### config.mk
export PLATFORM = asap7
export DESIGN_NAME = wb_port_arbiter_flat
export DESIGN_NICKNAME = d
export VERILOG_FILES = /design/src/rtl/wb_arb_if.sv /design/src/rtl/wb_port_arbiter.sv /design/src/flat_wrapper.sv
export SDC_FILE = /design/constraint.sdc
export NUM_CORES = 1
export LEC_CHECK = 0
export BUFFER_PORTS_ARGS = -buffer_cell BUFx2_ASAP7_75t_R
export CORE_MARGIN = 2
export CORE_UTILIZATION = 44
export CORNER = BC
export CTS_CLUSTER_DIAMETER = 8
export DETAILED_ROUTE_END_ITERATION = 10
export PLACE_DENSITY = 0.78
export SYNTH_ARGS = -nofsm -noshare
export SYNTH_HDL_FRONTEND = slang
export SYNTH_SLANG_ARGS = --single-unit
### constraint.sdc
# times in ps, capacitances in fF
create_clock -name clk -period 196 [get_ports clk]
set_clock_uncertainty 20 [all_clocks]
set_input_delay 19.6 -clock clk [delete_from_list [all_inputs] [get_ports clk]]
set_output_delay 19.6 -clock clk [all_outputs]
set_load 2 [all_outputs]
### src/rtl/wb_arb_if.sv
// Bus bundle for wb_port_arbiter: two requester channels in, one buffered
// write-back channel out. The arbiter takes the slave modport; whatever
// drives requests and consumes write-backs takes the master modport.
interface wb_arb_if #(
  parameter int DATA_W = 32,
  parameter int TAG_W  = 5
);
  logic              in0_valid;
  logic [DATA_W-1:0] in0_data;
  logic [TAG_W-1:0]  in0_tag;
  logic              in0_ready;
  logic              in1_valid;
  logic [DATA_W-1:0] in1_data;
  logic [TAG_W-1:0]  in1_tag;
  logic              in1_ready;
  logic              mux_sel;
  logic              out_valid;
  logic [DATA_W-1:0] out_data;
  logic [TAG_W-1:0]  out_tag;
  logic              out_src;
  logic              out_ready;

  modport slave (
    input  in0_valid, in0_data, in0_tag, in1_valid, in1_data, in1_tag, out_ready,
    output in0_ready, in1_ready, mux_sel, out_valid, out_data, out_tag, out_src
  );

  modport master (
    output in0_valid, in0_data, in0_tag, in1_valid, in1_data, in1_tag, out_ready,
    input  in0_ready, in1_ready, mux_sel, out_valid, out_data, out_tag, out_src
  );
endinterface

### src/rtl/wb_port_arbiter.sv
// Two-requester arbiter for the shared register-file write-back port.
// Picks a winner combinationally (mux_sel) and captures it into a one-entry
// output buffer handshaked with the write-back stage.
// Optional macro WB_ARB_FIXED_PRIO_EN: a both-valid tie always goes to port 0
// (port 1 may starve). Default build is round-robin.
module wb_port_arbiter #(
  parameter int DATA_W = 32,
  parameter int TAG_W  = 5
) (
  input  logic      clk,
  input  logic      rst,
  wb_arb_if.slave   bus
);

  typedef enum logic {EMPTY = 1'b0, FULL = 1'b1} state_t;

  state_t            state_q, state_d;
  logic              last_grant_q;
  logic              grant;
  logic              can_accept;
  logic              accept;
  logic [DATA_W-1:0] data_q;
  logic [TAG_W-1:0]  tag_q;
  logic              src_q;

  // Grant decision; with nobody requesting (or in reset) the selector parks on last_grant.
  always_comb begin
    grant = last_grant_q;
    if (!rst) begin
      if (bus.in0_valid && bus.in1_valid) begin
`ifdef WB_ARB_FIXED_PRIO_EN
        grant = 1'b0;
`else
        grant = ~last_grant_q;
`endif
      end else if (bus.in0_valid) begin
        grant = 1'b0;
      end else if (bus.in1_valid) begin
        grant = 1'b1;
      end
    end
  end

  // A slot is free when empty or when the current entry drains this cycle.
  always_comb begin
    can_accept = !rst && ((state_q == EMPTY) || bus.out_ready);
    accept     = can_accept && (bus.in0_valid || bus.in1_valid);
  end

  // Buffer occupancy next state; drain and refill in the same cycle keeps it FULL.
  always_comb begin
    state_d = state_q;
    case (state_q)
      EMPTY:   if (accept) state_d = FULL;
      FULL:    if (accept) state_d = FULL;
               else if (bus.out_ready) state_d = EMPTY;
      default: state_d = EMPTY;
    endcase
  end

  // Occupancy register.
  always_ff @(posedge clk) begin
    if (rst) state_q <= EMPTY;
    else     state_q <= state_d;
  end

  // Capture winner and remember who won; idle or stalled cycles leave last_grant alone.
  always_ff @(posedge clk) begin
    if (rst) begin
      data_q       <= '0;
      tag_q        <= '0;
      src_q        <= 1'b0;
      last_grant_q <= 1'b1;
    end else if (accept) begin
      data_q       <= grant ? bus.in1_data : bus.in0_data;
      tag_q        <= grant ? bus.in1_tag  : bus.in0_tag;
      src_q        <= grant;
      last_grant_q <= grant;
    end
  end

  assign bus.mux_sel   = grant;
  assign bus.in0_ready = can_accept && !grant && bus.in0_valid;
  assign bus.in1_ready = can_accept &&  grant && bus.in1_valid;
  assign bus.out_valid = (state_q == FULL);
  assign bus.out_data  = data_q;
  assign bus.out_tag   = tag_q;
  assign bus.out_src   = src_q;

endmodule

### src/flat_wrapper.sv
// flat-port wrapper written by rule: the top's interface ports become plain ports
module wb_port_arbiter_flat 
#(
  parameter int DATA_W = 32,
  parameter int TAG_W  = 5
)
  (clk, rst, bus_in0_valid, bus_in0_data, bus_in0_tag, bus_in1_valid, bus_in1_data, bus_in1_tag, bus_out_ready, bus_in0_ready, bus_in1_ready, bus_mux_sel, bus_out_valid, bus_out_data, bus_out_tag, bus_out_src);
  wb_arb_if #(.DATA_W(DATA_W), .TAG_W(TAG_W)) bus_i ();
  input  logic clk;
  input  logic rst;
  input wire logic [$bits(bus_i.in0_valid)-1:0] bus_in0_valid;
  input wire logic [$bits(bus_i.in0_data)-1:0] bus_in0_data;
  input wire logic [$bits(bus_i.in0_tag)-1:0] bus_in0_tag;
  input wire logic [$bits(bus_i.in1_valid)-1:0] bus_in1_valid;
  input wire logic [$bits(bus_i.in1_data)-1:0] bus_in1_data;
  input wire logic [$bits(bus_i.in1_tag)-1:0] bus_in1_tag;
  input wire logic [$bits(bus_i.out_ready)-1:0] bus_out_ready;
  output wire logic [$bits(bus_i.in0_ready)-1:0] bus_in0_ready;
  output wire logic [$bits(bus_i.in1_ready)-1:0] bus_in1_ready;
  output wire logic [$bits(bus_i.mux_sel)-1:0] bus_mux_sel;
  output wire logic [$bits(bus_i.out_valid)-1:0] bus_out_valid;
  output wire logic [$bits(bus_i.out_data)-1:0] bus_out_data;
  output wire logic [$bits(bus_i.out_tag)-1:0] bus_out_tag;
  output wire logic [$bits(bus_i.out_src)-1:0] bus_out_src;
  assign bus_i.in0_valid = bus_in0_valid;
  assign bus_i.in0_data = bus_in0_data;
  assign bus_i.in0_tag = bus_in0_tag;
  assign bus_i.in1_valid = bus_in1_valid;
  assign bus_i.in1_data = bus_in1_data;
  assign bus_i.in1_tag = bus_in1_tag;
  assign bus_i.out_ready = bus_out_ready;
  assign bus_in0_ready = bus_i.in0_ready;
  assign bus_in1_ready = bus_i.in1_ready;
  assign bus_mux_sel = bus_i.mux_sel;
  assign bus_out_valid = bus_i.out_valid;
  assign bus_out_data = bus_i.out_data;
  assign bus_out_tag = bus_i.out_tag;
  assign bus_out_src = bus_i.out_src;
  wb_port_arbiter #(.DATA_W(DATA_W), .TAG_W(TAG_W)) u_core (.clk(clk), .rst(rst), .bus(bus_i));
endmodule
### After elaboration in Yosys (flattened, before gate mapping)

Cells that the tools add are included.

* bits in registers: 40
* input port bits: 79
* output and inout port bits: 42
* logic and storage cells: 28

* multiplexer cells: 10
* bitwise gates (word level): 2
* reduce and logical (&&, ||, !) cells: 11

Operators with widths (number)
* 32-bit two-way mux: 1
* 1-bit logical AND: 7
* 1-bit two-way mux: 7
* 5-bit two-way mux: 1
* 1-bit zero test: 2
* 1-bit logical OR: 2
* 1-bit inverter: 2
* 1-bit one-hot mux with 2 select lines: 1

### Longest topological paths before layout

Gate-level depths: netlist (run 1).

* depth after elaboration: 7
* depth in mapped cells: 7

### Least setup slack after synthesis (run 1)

OpenSTA, ideal clock, no wires.

* path kind: flip-flop to flip-flop
* start point: register u_core.state_q, in the netlist u_core.bus.out_valid
* end point: register u_core.data_q[10], in the netlist u_core.bus.out_data[10]
* setup time: 10.1 ps
* data arrival time: 163.8 ps
* slack: 2.1 ps
* stages on the path, launching flop included: 7
* path through: DFFHQNx1 NOR2x2 OR2x6 BUFx12f BUFx4f OR5x1 OA211x2

* word-level cells in the longest chain between the ends: 4

RTL lines
* start: declaration: line wb_port_arbiter.sv:17 `state_t state_q, state_d;`
* start signal: assignment: line wb_port_arbiter.sv:64 `else state_q <= state_d;`
* 1-bit inverter: line wb_port_arbiter.sv:46 `can_accept = !rst && ((state_q == EMPTY) || bus.out_ready);`
* 1-bit logical OR: line wb_port_arbiter.sv:46
* 1-bit logical AND: line wb_port_arbiter.sv:46
* 1-bit logical AND: line wb_port_arbiter.sv:47 `accept = can_accept && (bus.in0_valid || bus.in1_valid);`
* end signal: assignment: line wb_port_arbiter.sv:75 `data_q <= grant ? bus.in1_data : bus.in0_data;`
* end: declaration: line wb_port_arbiter.sv:22 `logic [DATA_W-1:0] data_q;`

Every way passes these cells.
A chain may end at the register's enable or synchronous reset.

### Worst setup path after layout (run 1)

* start point: register u_core.last_grant_q
* end point: output port bus_in0_ready

* word-level cells in the longest chain between the ends: 7
* elaborated cells between the ends (all ways): 8
* classes of those cells: 4 x mux; 1 x bitwise; 3 x reduce/logical

RTL lines
* start: declaration: line wb_port_arbiter.sv:18 `logic last_grant_q;`
* start signal: assignment: line wb_port_arbiter.sv:78 `last_grant_q <= grant;`
* 1-bit two-way mux: line wb_port_arbiter.sv:38 `end else if (bus.in1_valid) begin`
* 1-bit two-way mux: line wb_port_arbiter.sv:36 `end else if (bus.in0_valid) begin`
* 1-bit two-way mux: line wb_port_arbiter.sv:30 `if (bus.in0_valid && bus.in1_valid) begin`
* 1-bit two-way mux *: line wb_port_arbiter.sv:29 `if (!rst) begin`
* 1-bit zero test *: line wb_port_arbiter.sv:83 `assign bus.in0_ready = can_accept && !grant && bus.in0_valid;`
* 1-bit logical AND * (2 in series): line wb_port_arbiter.sv:83
* end: declaration: line flat_wrapper.sv:18 `output wire logic [$bits(bus_i.in0_ready)-1:0] bus_in0_ready;`

Mark *: on every way between the ends. The rest lies on a longest branch, timed or not.

==> flow_summary.json, run 1 <==
{
  "cpLargestDelayFamily": "flip-flops",
  "reg2reg_to": "u_core.bus.out_data[23]",
  "grt_pass1_wl_microns": 1643,
  "synth_area_sq_um": 34.98,
  "die_y_microns": 12.92,
  "die_area_sq_um": 166.8,
  "status": "complete, but fails checks",
  "top_layer_used": "M5",
  "port_buffers": 120,
  "yosys_warnings": 1,
  "vias": 3525,
  "cp.arrival_ps": 171,
  "drv_slew": 0,
  "wl_m2_microns": 348,
  "ys_types": 21,
  "fin_crit_sh": 1.077,
  "tightestPinTransition_ps": 103.9,
  "grt_pass1_vias": 3353,
  "hold_viol_final": 0,
  "multi_input_area_sq_um": 18.04,
  "antenna_cells": 0,
  "slowest_delay_ps": 48,
  "place_ws_ps": 1.038,
  "final_common_cell": "BUFx2",
  "cellPowerDensity_nw_per_um2": 16150,
  "grt_max_degree": 75,
  "synthAdderAreaFrac": 0,
  "synth_xor_area_frac": 0,
  "path_class": "reg -> out",
  "cts_made_buffers": 5,
  "final_cell_mix": "205 x BUFx2, 42 x INVx1, 40 x DFFHQNx1",
  "ir_drop_uv": 4343,
  "r2r_cells": 4,
  "ys_ff_latch": 40,
  "io_pins": 121,
  "path_cells": "INVx1, OA21x2, NOR2x1, BUFx6f, AND3x1, BUFx3",
  "cp-startpoint": "u_core.last_grant_q",
  "slew_headroom": 0.6754,
  "finalCriticalPeriod_ps": 211.1,
  "place_area_sq_um": 43.52,
  "synth-compound-area-share": 0.2626,
  "clk_pin_slew_ps": 28,
  "avgSynthCellArea_sq_um": 0.1232,
  "syn_nets": 363,
  "endpoint_kind": "output pin",
  "reg2reg_from": "u_core.bus.out_valid",
  "antenna_left": 0,
  "setup_tns_ps": -219.8,
  "layout-drive-gt1-share": 0.5861,
  "crit_required_ps": 156,
  "areaGrowthSynthToFinish_pct": 46.06,
  "overflow": 0,
  "setup_viol": 25,
  "cts_sinks": 40,
  "firstDrtPassIters": 4,
  "dr.first_iter.drc_count": 127,
  "seqCellArea_sq_um": 11.66,
  "die_x_microns": 12.92,
  "grt_usage": 0.07462,
  "gp_congestion": 0.5640,
  "p_leak_nw": 29.72,
  "cp.depth": 6,
  "start_kind": "flop",
  "finalInstanceArea_sq_um": 51.09,
  "failed_checks": "negative setup slack",
  "cp-endpoint": "bus_in0_ready",
  "rrSetupSlack_ps": -13,
  "wl_per_cell_microns": 1.987,
  "dp_hpwl_microns": 735.4,
  "critPathMaxFanout": 6,
  "cts_tree": "built",
  "yosysSeqAreaShare": 0.3335,
  "crit_slowest_cell": "DFFHQNx1",
  "dr_wl_m4_microns": 141,
  "clockBufferDepth": 2,
  "clk_latency_ps": 39,
  "critPathBufInv": 3,
  "vias_per_cell": 6.528,
  "timing.fmax_mhz": 4738,
  "timing.hold.ws_ps": 5.735,
  "fillers": 397,
  "hold_path_class": "in -> reg",
  "timing.final.ws_setup_ps": -15.06,
  "root_buffer": "BUFx2",
  "syn-instance-count": 284,
  "core-area_sq_um": 76.52,
  "dr_wl_m3_microns": 498,
  "cts_max_level": 2,
  "drc": 0,
  "nets": 554,
  "start_util": 0.4571,
  "rsz0062_at_grt": "yes",
  "finalWirelength_microns": 1073,
  "rows": 32,
  "maxCapViolations": 0,
  "synth-simple-area-share": 0.2480,
  "synth_comb_area_leader": "compound AO/OA/AOI/OAI gates"
}
-- how the worst min path moves through the flow --
stage,cells after the start,from,end,slack (ps)
after floorplan,2,bus_out_ready,u_core.bus.out_valid,12
after global placement,3,rst,u_core.bus.out_src,25
after detailed placement,3,rst,u_core.bus.out_src,25
after CTS,4,bus_in1_valid,u_core.last_grant_q,4
after global routing,4,bus_in1_valid,u_core.last_grant_q,4
final,5,rst,u_core.bus.out_src,6
-- sequential cells by signal (all words and copies together) (netlist names) --
signal / count
u_core.last_grant_q: 1
u_core.bus.out_valid: 1
u_core.bus.out_data: 32
u_core.bus.out_tag: 5
u_core.bus.out_src: 1
-- metrics by stage --
step,instances,utilization,power [W]
finish,540,0.6677,0.0008250
global route,540,0.6677,0.0008495
CTS,537,0.6599,0.0008168
detailed placement,446,0.5688,0.0006243
global placement,446,0.5688,0.0006228
floorplan,284,-,0.0005529
-- layer usage --
| layer | vias to the layer above | GRT usage |
|---|---|---|
| M1 | 1422 | - |
| M2 | 1760 | 0.1450 |
| M3 | 267 | 0.1461 |
| M4 | 76 | 0.04042 |
| M5 | 0 | 0.03431 |
| M6 | 0 | 0 |
| M7 | - | 0 |
-- area by class of cell --
| class | count | area share |
|---|---|---|
| tap | 64 | 0.03653 |
| clock buffer | 8 | 0.01227 |
| timing repair buffer | 221 | 0.3328 |
| multi-input combinational | 164 | 0.3530 |
| inverter | 43 | 0.03710 |
| sequential | 40 | 0.2283 |
-- what timing repair did --
action	in CTS	in global routing
setup buffers	3	1
cloned	0	2
hold buffers	80	0
pin swaps	3	10
endpoints found under the setup margin	3	34
hold endpoints to repair	40	0
resized for setup	5	14
-- synthesized netlist by cell type --
cell      count  share of area
OR2x2         1         0.0025
OA21x2        4          0.012
AO221x1       1         0.0042
NOR2x1        3         0.0075
DFFHQNx1     40           0.33
BUFx2        20          0.042
OR5x1        37           0.12
AND2x2        2         0.0050
AOI21x1      37           0.12
NOR2x2        1         0.0042
INVx2         1         0.0017
OA211x2      37           0.12
BUFx4f        3          0.010
BUFx3         7          0.018
OR3x1        38          0.095
BUFx12f       1         0.0075
AND3x2        1         0.0029
AND3x1        1         0.0025
INVx1        42          0.053
BUFx6f        6          0.025
OR2x6         1         0.0050
-- worst reg2reg max path: stages (launching register included) --
cell,delay [ps]
DFFHQNx1,49
NOR2x2,11
OR2x6,31
OR5x1,70
OA211x2,28
-- report_power, final --
group | total, W | internal, W | switching [W]
Clock | 0.000161 | 0.0000597 | 0.000101
Combinational | 0.000300 | 0.000165 | 0.000135
Sequential | 0.000364 | 0.000342 | 0.0000217
Total | 0.000825 | 0.000567 | 0.000258
-- logic make-up after synthesis --
kind of cell | after synthesis
AO/OA/AOI/OAI | 79
AND/OR/NAND/NOR | 85
buffers and inverters | 80
flip-flops | 40
(Power assumes the default switching activity.)
==> run 2: changes to the inputs <==
- CORE_UTILIZATION: 44 -> 49
- HOLD_SLACK_MARGIN: default -> 12.0
- PLACE_DENSITY: 0.78 -> 0.82
- clock period: 196 -> 195 ps (I/O delays scaled with it)
==> run 2 against run 1 <==
  * The flow still finishes with violations (negative setup slack)
  * Critical path depth fell by 2
  * Die area down 7.1%
  * Clock power hardly changed
  * Worst setup slack got worse by 9.2 ps
  * Register-to-register slack lost 11 ps
  * First-iteration DRC count is 35% higher
  * Sequential power is essentially flat
  * Power up 5.3%
  * Combinational power up 14%
  * Global-route usage rose by 1.5 points
  * Via count is 18% higher
  * Worst hold slack gained 6.5 ps
  * Largest power group unchanged
==> flow_summary.json, run 2 (synthesis results as in run 1) <==
{
  "status": "complete, but fails checks",
  "failed_checks": "negative setup slack",
  "die_x_microns": 12.45,
  "final_cell_mix": "278 x BUFx2, 41 x INVx1, 40 x DFFHQNx1",
  "cp.arrival_ps": 239,
  "cellPowerDensity_nw_per_um2": 15400,
  "final_common_cell": "BUFx2",
  "gp_congestion": 0.5253,
  "setup_tns_ps": -431.9,
  "areaGrowthSynthToFinish_pct": 61.36,
  "nets": 628,
  "port_buffers": 120,
  "vias_per_cell": 6.828,
  "finalCriticalPeriod_ps": 219.2,
  "dr.first_iter.drc_count": 171,
  "grt_use_m4": 0.04343,
  "antenna_left": 0,
  "hold_path_class": "in -> reg",
  "wl_per_cell_microns": 2.149,
  "cts_tree": "built",
  "cts_sinks": 40,
  "setup_viol": 34,
  "grt_max_degree": 75,
  "dp_hpwl_microns": 741.3,
  "crit_required_ps": 214,
  "wl_m2_microns": 386,
  "place_area_sq_um": 43.55,
  "p_leak_nw": 33.21,
  "drv_slew": 0,
  "timing.fmax_mhz": 4561,
  "antenna_cells": 0,
  "firstDrtPassIters": 4,
  "core-area_sq_um": 67.80,
  "clockBufferDepth": 2,
  "start_kind": "flop",
  "final_util": 0.8325,
  "ir_drop_uv": 4856,
  "io_pins": 121,
  "maxCapViolations": 0,
  "cts_made_buffers": 5,
  "grt_pass1_vias": 3611,
  "endpoint_kind": "flop",
  "timing.final.ws_setup_ps": -24.24,
  "die_y_microns": 12.45,
  "root_buffer": "BUFx2",
  "hold_viol_final": 0,
  "place_ws_ps": -1.524,
  "clk_pin_slew_ps": 27,
  "dr_wl_m4_microns": 192,
  "fin_crit_sh": 1.124,
  "p_total_w": 0.0008691,
  "rows": 30,
  "globalRoutem3Util": 0.1853,
  "finalWirelength_microns": 1309,
  "layout-drive-gt1-share": 0.6448,
  "start_util": 0.5159,
  "path_class": "reg -> reg",
  "critPathMaxFanout": 74,
  "finalInstanceArea_sq_um": 56.44,
  "vias": 4158,
  "cts_max_level": 2,
  "drc": 0,
  "grt_pass1_wl_microns": 1804,
  "grt_usage": 0.09008,
  "slew_headroom": 0.6500,
  "top_usage_layer": "M3",
  "die_area_sq_um": 155.0,
  "dr_wl_m3_microns": 640,
  "overflow": 0,
  "grt_util_m2": 0.1700,
  "tightestPinTransition_ps": 112.0,
  "largest_reg_flops": 32,
  "clk_latency_ps": 39,
  "rsz0062_at_grt": "yes"
}
==> run 2: changes by cell type in the layout (fill, tap and decap cells not counted), sizes merged <==
cell  change
BUF      +73
==> run 2: layout make-up <==
type / instances / area (sq um)
fill: 285 / 11.36
multi-input combinational: 164 / 18.05
inverter: 43 / 1.910
timing repair buffer: 295 / 22.47
clock buffer: 7 / 0.5978
tap: 60 / 1.750
sequential: 40 / 11.66
==> run 2: metal layers <==
layer	vias up	share of wire
M7	-	0
M2	2093	0.29
M5	0	0.068
M3	418	0.49
M6	0	0
M4	78	0.15
M1	1569	-
==> run 2: power by group <==
| part | total [W] | internal, W | switching, W |
|---|---|---|---|
| registers | 0.000367 | 0.000344 | 0.0000225 |
| logic | 0.000341 | 0.000190 | 0.000151 |
| clock network | 0.000161 | 0.0000594 | 0.000102 |
==> run 2: critical path: stages, from the launching register on <==
cell	delay (ps)
DFFHQNx1	50
NOR2x2	13
OR2x6	32
OR5x1	44
OA211x2	29
==> run 2: final timing paths <==
check,start,endpoint,slack [ps],cells after the start
hold reg to reg,u_core.bus.out_data[24],u_core.bus.out_data[24],40,2
setup / recovery,u_core.bus.out_valid,u_core.bus.out_data[15],-24,4
setup reg to reg,u_core.bus.out_valid,u_core.bus.out_data[15],-24,4
hold / removal,bus_in0_data[22],u_core.bus.out_data[22],12,4
==> run 2: metrics by stage <==
stage,hold slack (ps),instances
after global routing,11.84,609
after CTS,-2.844,552
after detailed placement,25.32,441
after floorplan,12.35,284
final,12.19,609
after global placement,25.33,441
==> run 2: what timing repair did <==
action	CTS	global route
hold buffers	102	54
endpoints found under the setup margin	3	36
gates resized for setup	10	8
setup buffers	2	1
pin swaps	2	15
gates cloned	0	2
hold endpoints to repair	40	29
==> run 3: changes to the inputs <==
- clock period: 195 -> 220 ps (I/O delays scaled with it)
==> run 3 against run 2 <==
  * The flow now finishes without violations
  * Sequential power fell by 11%
  * Via count fell by 4.5%
  * Critical path depth up 2
  * Critical endpoint is now u_core.bus.out_tag[4]
  * Wire length is 9.2% lower
==> flow_summary.json, run 3 (synthesis results as in run 1) <==
{
  "nets": 628,
  "grt_pass1_vias": 3386,
  "timing.hold.ws_ps": 18.23,
  "vias": 3970,
  "r2r_cells": 6,
  "critPathMaxFanout": 24,
  "slowest_delay_ps": 48,
  "clk_pin_slew_ps": 29,
  "endpoint_kind": "flop",
  "p_total_w": 0.0007873,
  "final_common_cell": "BUFx2",
  "path_cells": "NOR2x2, OR3x1, BUFx3, AOI21x1, OA211x2, BUFx2",
  "antenna_cells": 0,
  "critPathBufInv": 2,
  "sequentialPowerShare": 0.412,
  "crit_slowest_cell": "DFFHQNx1",
  "start_kind": "flop",
  "reg2reg_from": "u_core.bus.out_valid",
  "p_clk_frac": 0.207,
  "areaGrowthSynthToFinish_pct": 59.49,
  "timing.fmax_mhz": 4660,
  "rows": 30,
  "cts_max_level": 2,
  "cp-startpoint": "u_core.bus.out_valid",
  "cp-endpoint": "u_core.bus.out_tag[4]",
  "ir_drop_uv": 5871,
  "start_util": 0.5159,
  "drc": 0,
  "slew_headroom": 0.7521,
  "grt_usage": 0.08089,
  "cts_tree": "built",
  "power.switching_w": 0.0002443,
  "cp.depth": 6,
  "fin_crit_sh": 0.9755,
  "final_util": 0.8228,
  "finalCriticalPeriod_ps": 214.6,
  "gp_congestion": 0.5496,
  "path_class": "reg -> reg",
  "wl_per_cell_microns": 1.949,
  "firstDrtPassIters": 5,
  "switching_share": 0.3103,
  "hold_viol_final": 0,
  "antenna_left": 0,
  "status": "completed",
  "cts_sinks": 40,
  "root_buffer": "BUFx2",
  "grt_pass1_wl_microns": 1632,
  "final_cell_mix": "286 x BUFx2, 42 x INVx1, 40 x DFFHQNx1",
  "layout-drive-gt1-share": 0.6400,
  "setup_viol": 0,
  "dr.first_iter.drc_count": 165,
  "p_comb_frac": 0.381,
  "core-area_sq_um": 67.80,
  "grt_max_degree": 75,
  "reg2reg_to": "u_core.bus.out_tag[4]",
  "drv_slew": 0,
  "maxCapViolations": 0,
  "internal_power_w": 0.0005430,
  "hold_path_class": "in -> reg",
  "cp.arrival_ps": 226,
  "rsz0062_at_grt": "no",
  "io_pins": 121,
  "clk_latency_ps": 40,
  "overflow": 0,
  "p_leak_nw": 32.39,
  "setup_tns_ps": 0,
  "cellPowerDensity_nw_per_um2": 14110,
  "die_y_microns": 12.45,
  "die_x_microns": 12.45,
  "clockBufferDepth": 2,
  "crit_required_ps": 232,
  "rrSetupSlack_ps": 5,
  "cpLargestDelayFamily": "flip-flops",
  "tightestPinTransition_ps": 79.34,
  "largest_reg_flops": 32,
  "finalWirelength_microns": 1189,
  "port_buffers": 120,
  "dp_hpwl_microns": 715.6,
  "die_area_sq_um": 155.0,
  "vias_per_cell": 6.508,
  "cts_made_buffers": 5
}
[run 3: cell count changes in the layout (fill, tap and decap cells not counted), sizes merged]
cell  delta
BUF      -1
INV      +1
OR2      +1
[run 3: worst min path at each step]
stage / from / to / slack [ps] / cells past startpoint
2_1_floorplan: bus_out_ready / u_core.bus.out_valid / 15 / 2
3_3_place_gp: bus_out_ready / u_core.bus.out_valid / 29 / 3
3_5_place_dp: bus_out_ready / u_core.bus.out_valid / 29 / 3
4_1_cts: bus_in1_data[31] / u_core.bus.out_data[31] / -2 / 3
5_1_grt: bus_in1_valid / u_core.bus.out_valid / 17 / 5
6_report: bus_in0_valid / u_core.bus.out_valid / 18 / 5
[run 3: area by class of cell]
class	instances	area, sq um
multi-input combinational	165	18.04
timing repair buffer	294	21.70
fill	313	12.01
clock inverter	1	0.07290
inverter	43	1.895
clock buffer	7	0.6707
sequential	40	11.66
tap	60	1.750
[run 3: metrics by stage]
step | cell area, sq um | worst slack, ps | std cells
final | 55.78 | 5.393 | 610
after CTS | 51.10 | 6.520 | 547
after floorplan | 34.98 | 26.12 | 284
after detailed placement | 42.94 | 20.43 | 438
after global routing | 55.78 | 2.373 | 610
after global placement | 42.94 | 24.61 | 438
[run 3: timing repair]
action                                 CTS  global route
setup buffers                            0             3
setup endpoints to repair                1            11
hold buffers                           101            59
gates cloned                             0             1
resized for setup                        1             1
endpoints found under the hold margin   40            38
pin swaps                                0             2
[run 3: tightest hold or removal path, stage by stage]
cell and delay (ps):
BUFx2 11, BUFx2 15, OR2x2 17, OA21x2 16, BUFx2 12
[run 3: power by group through the flow]
| stage | logic [W] | registers (W) | clock network [W] |
|---|---|---|---|
| 6_report | 0.000300 | 0.000325 | 0.000163 |
| 5_1_grt | 0.000312 | 0.000326 | 0.000171 |
| 4_1_cts | 0.000266 | 0.000324 | 0.000164 |
| 3_5_place_dp | 0.000219 | 0.000334 | 0 |
| 3_3_place_gp | 0.000217 | 0.000334 | 0 |
| 2_1_floorplan | 0.000160 | 0.000333 | 0 |
[run 3: metal layers]
metal | global-route usage | wire [microns] | up-vias | share of wire
M1 | - | - | 1571 | -
M2 | 0.1553 | 359 | 1947 | 0.30
M3 | 0.1551 | 565 | 376 | 0.48
M4 | 0.04919 | 175 | 76 | 0.15
M5 | 0.03781 | 89 | 0 | 0.075
M6 | 0 | 0 | 0 | 0
M7 | 0 | 0 | - | 0
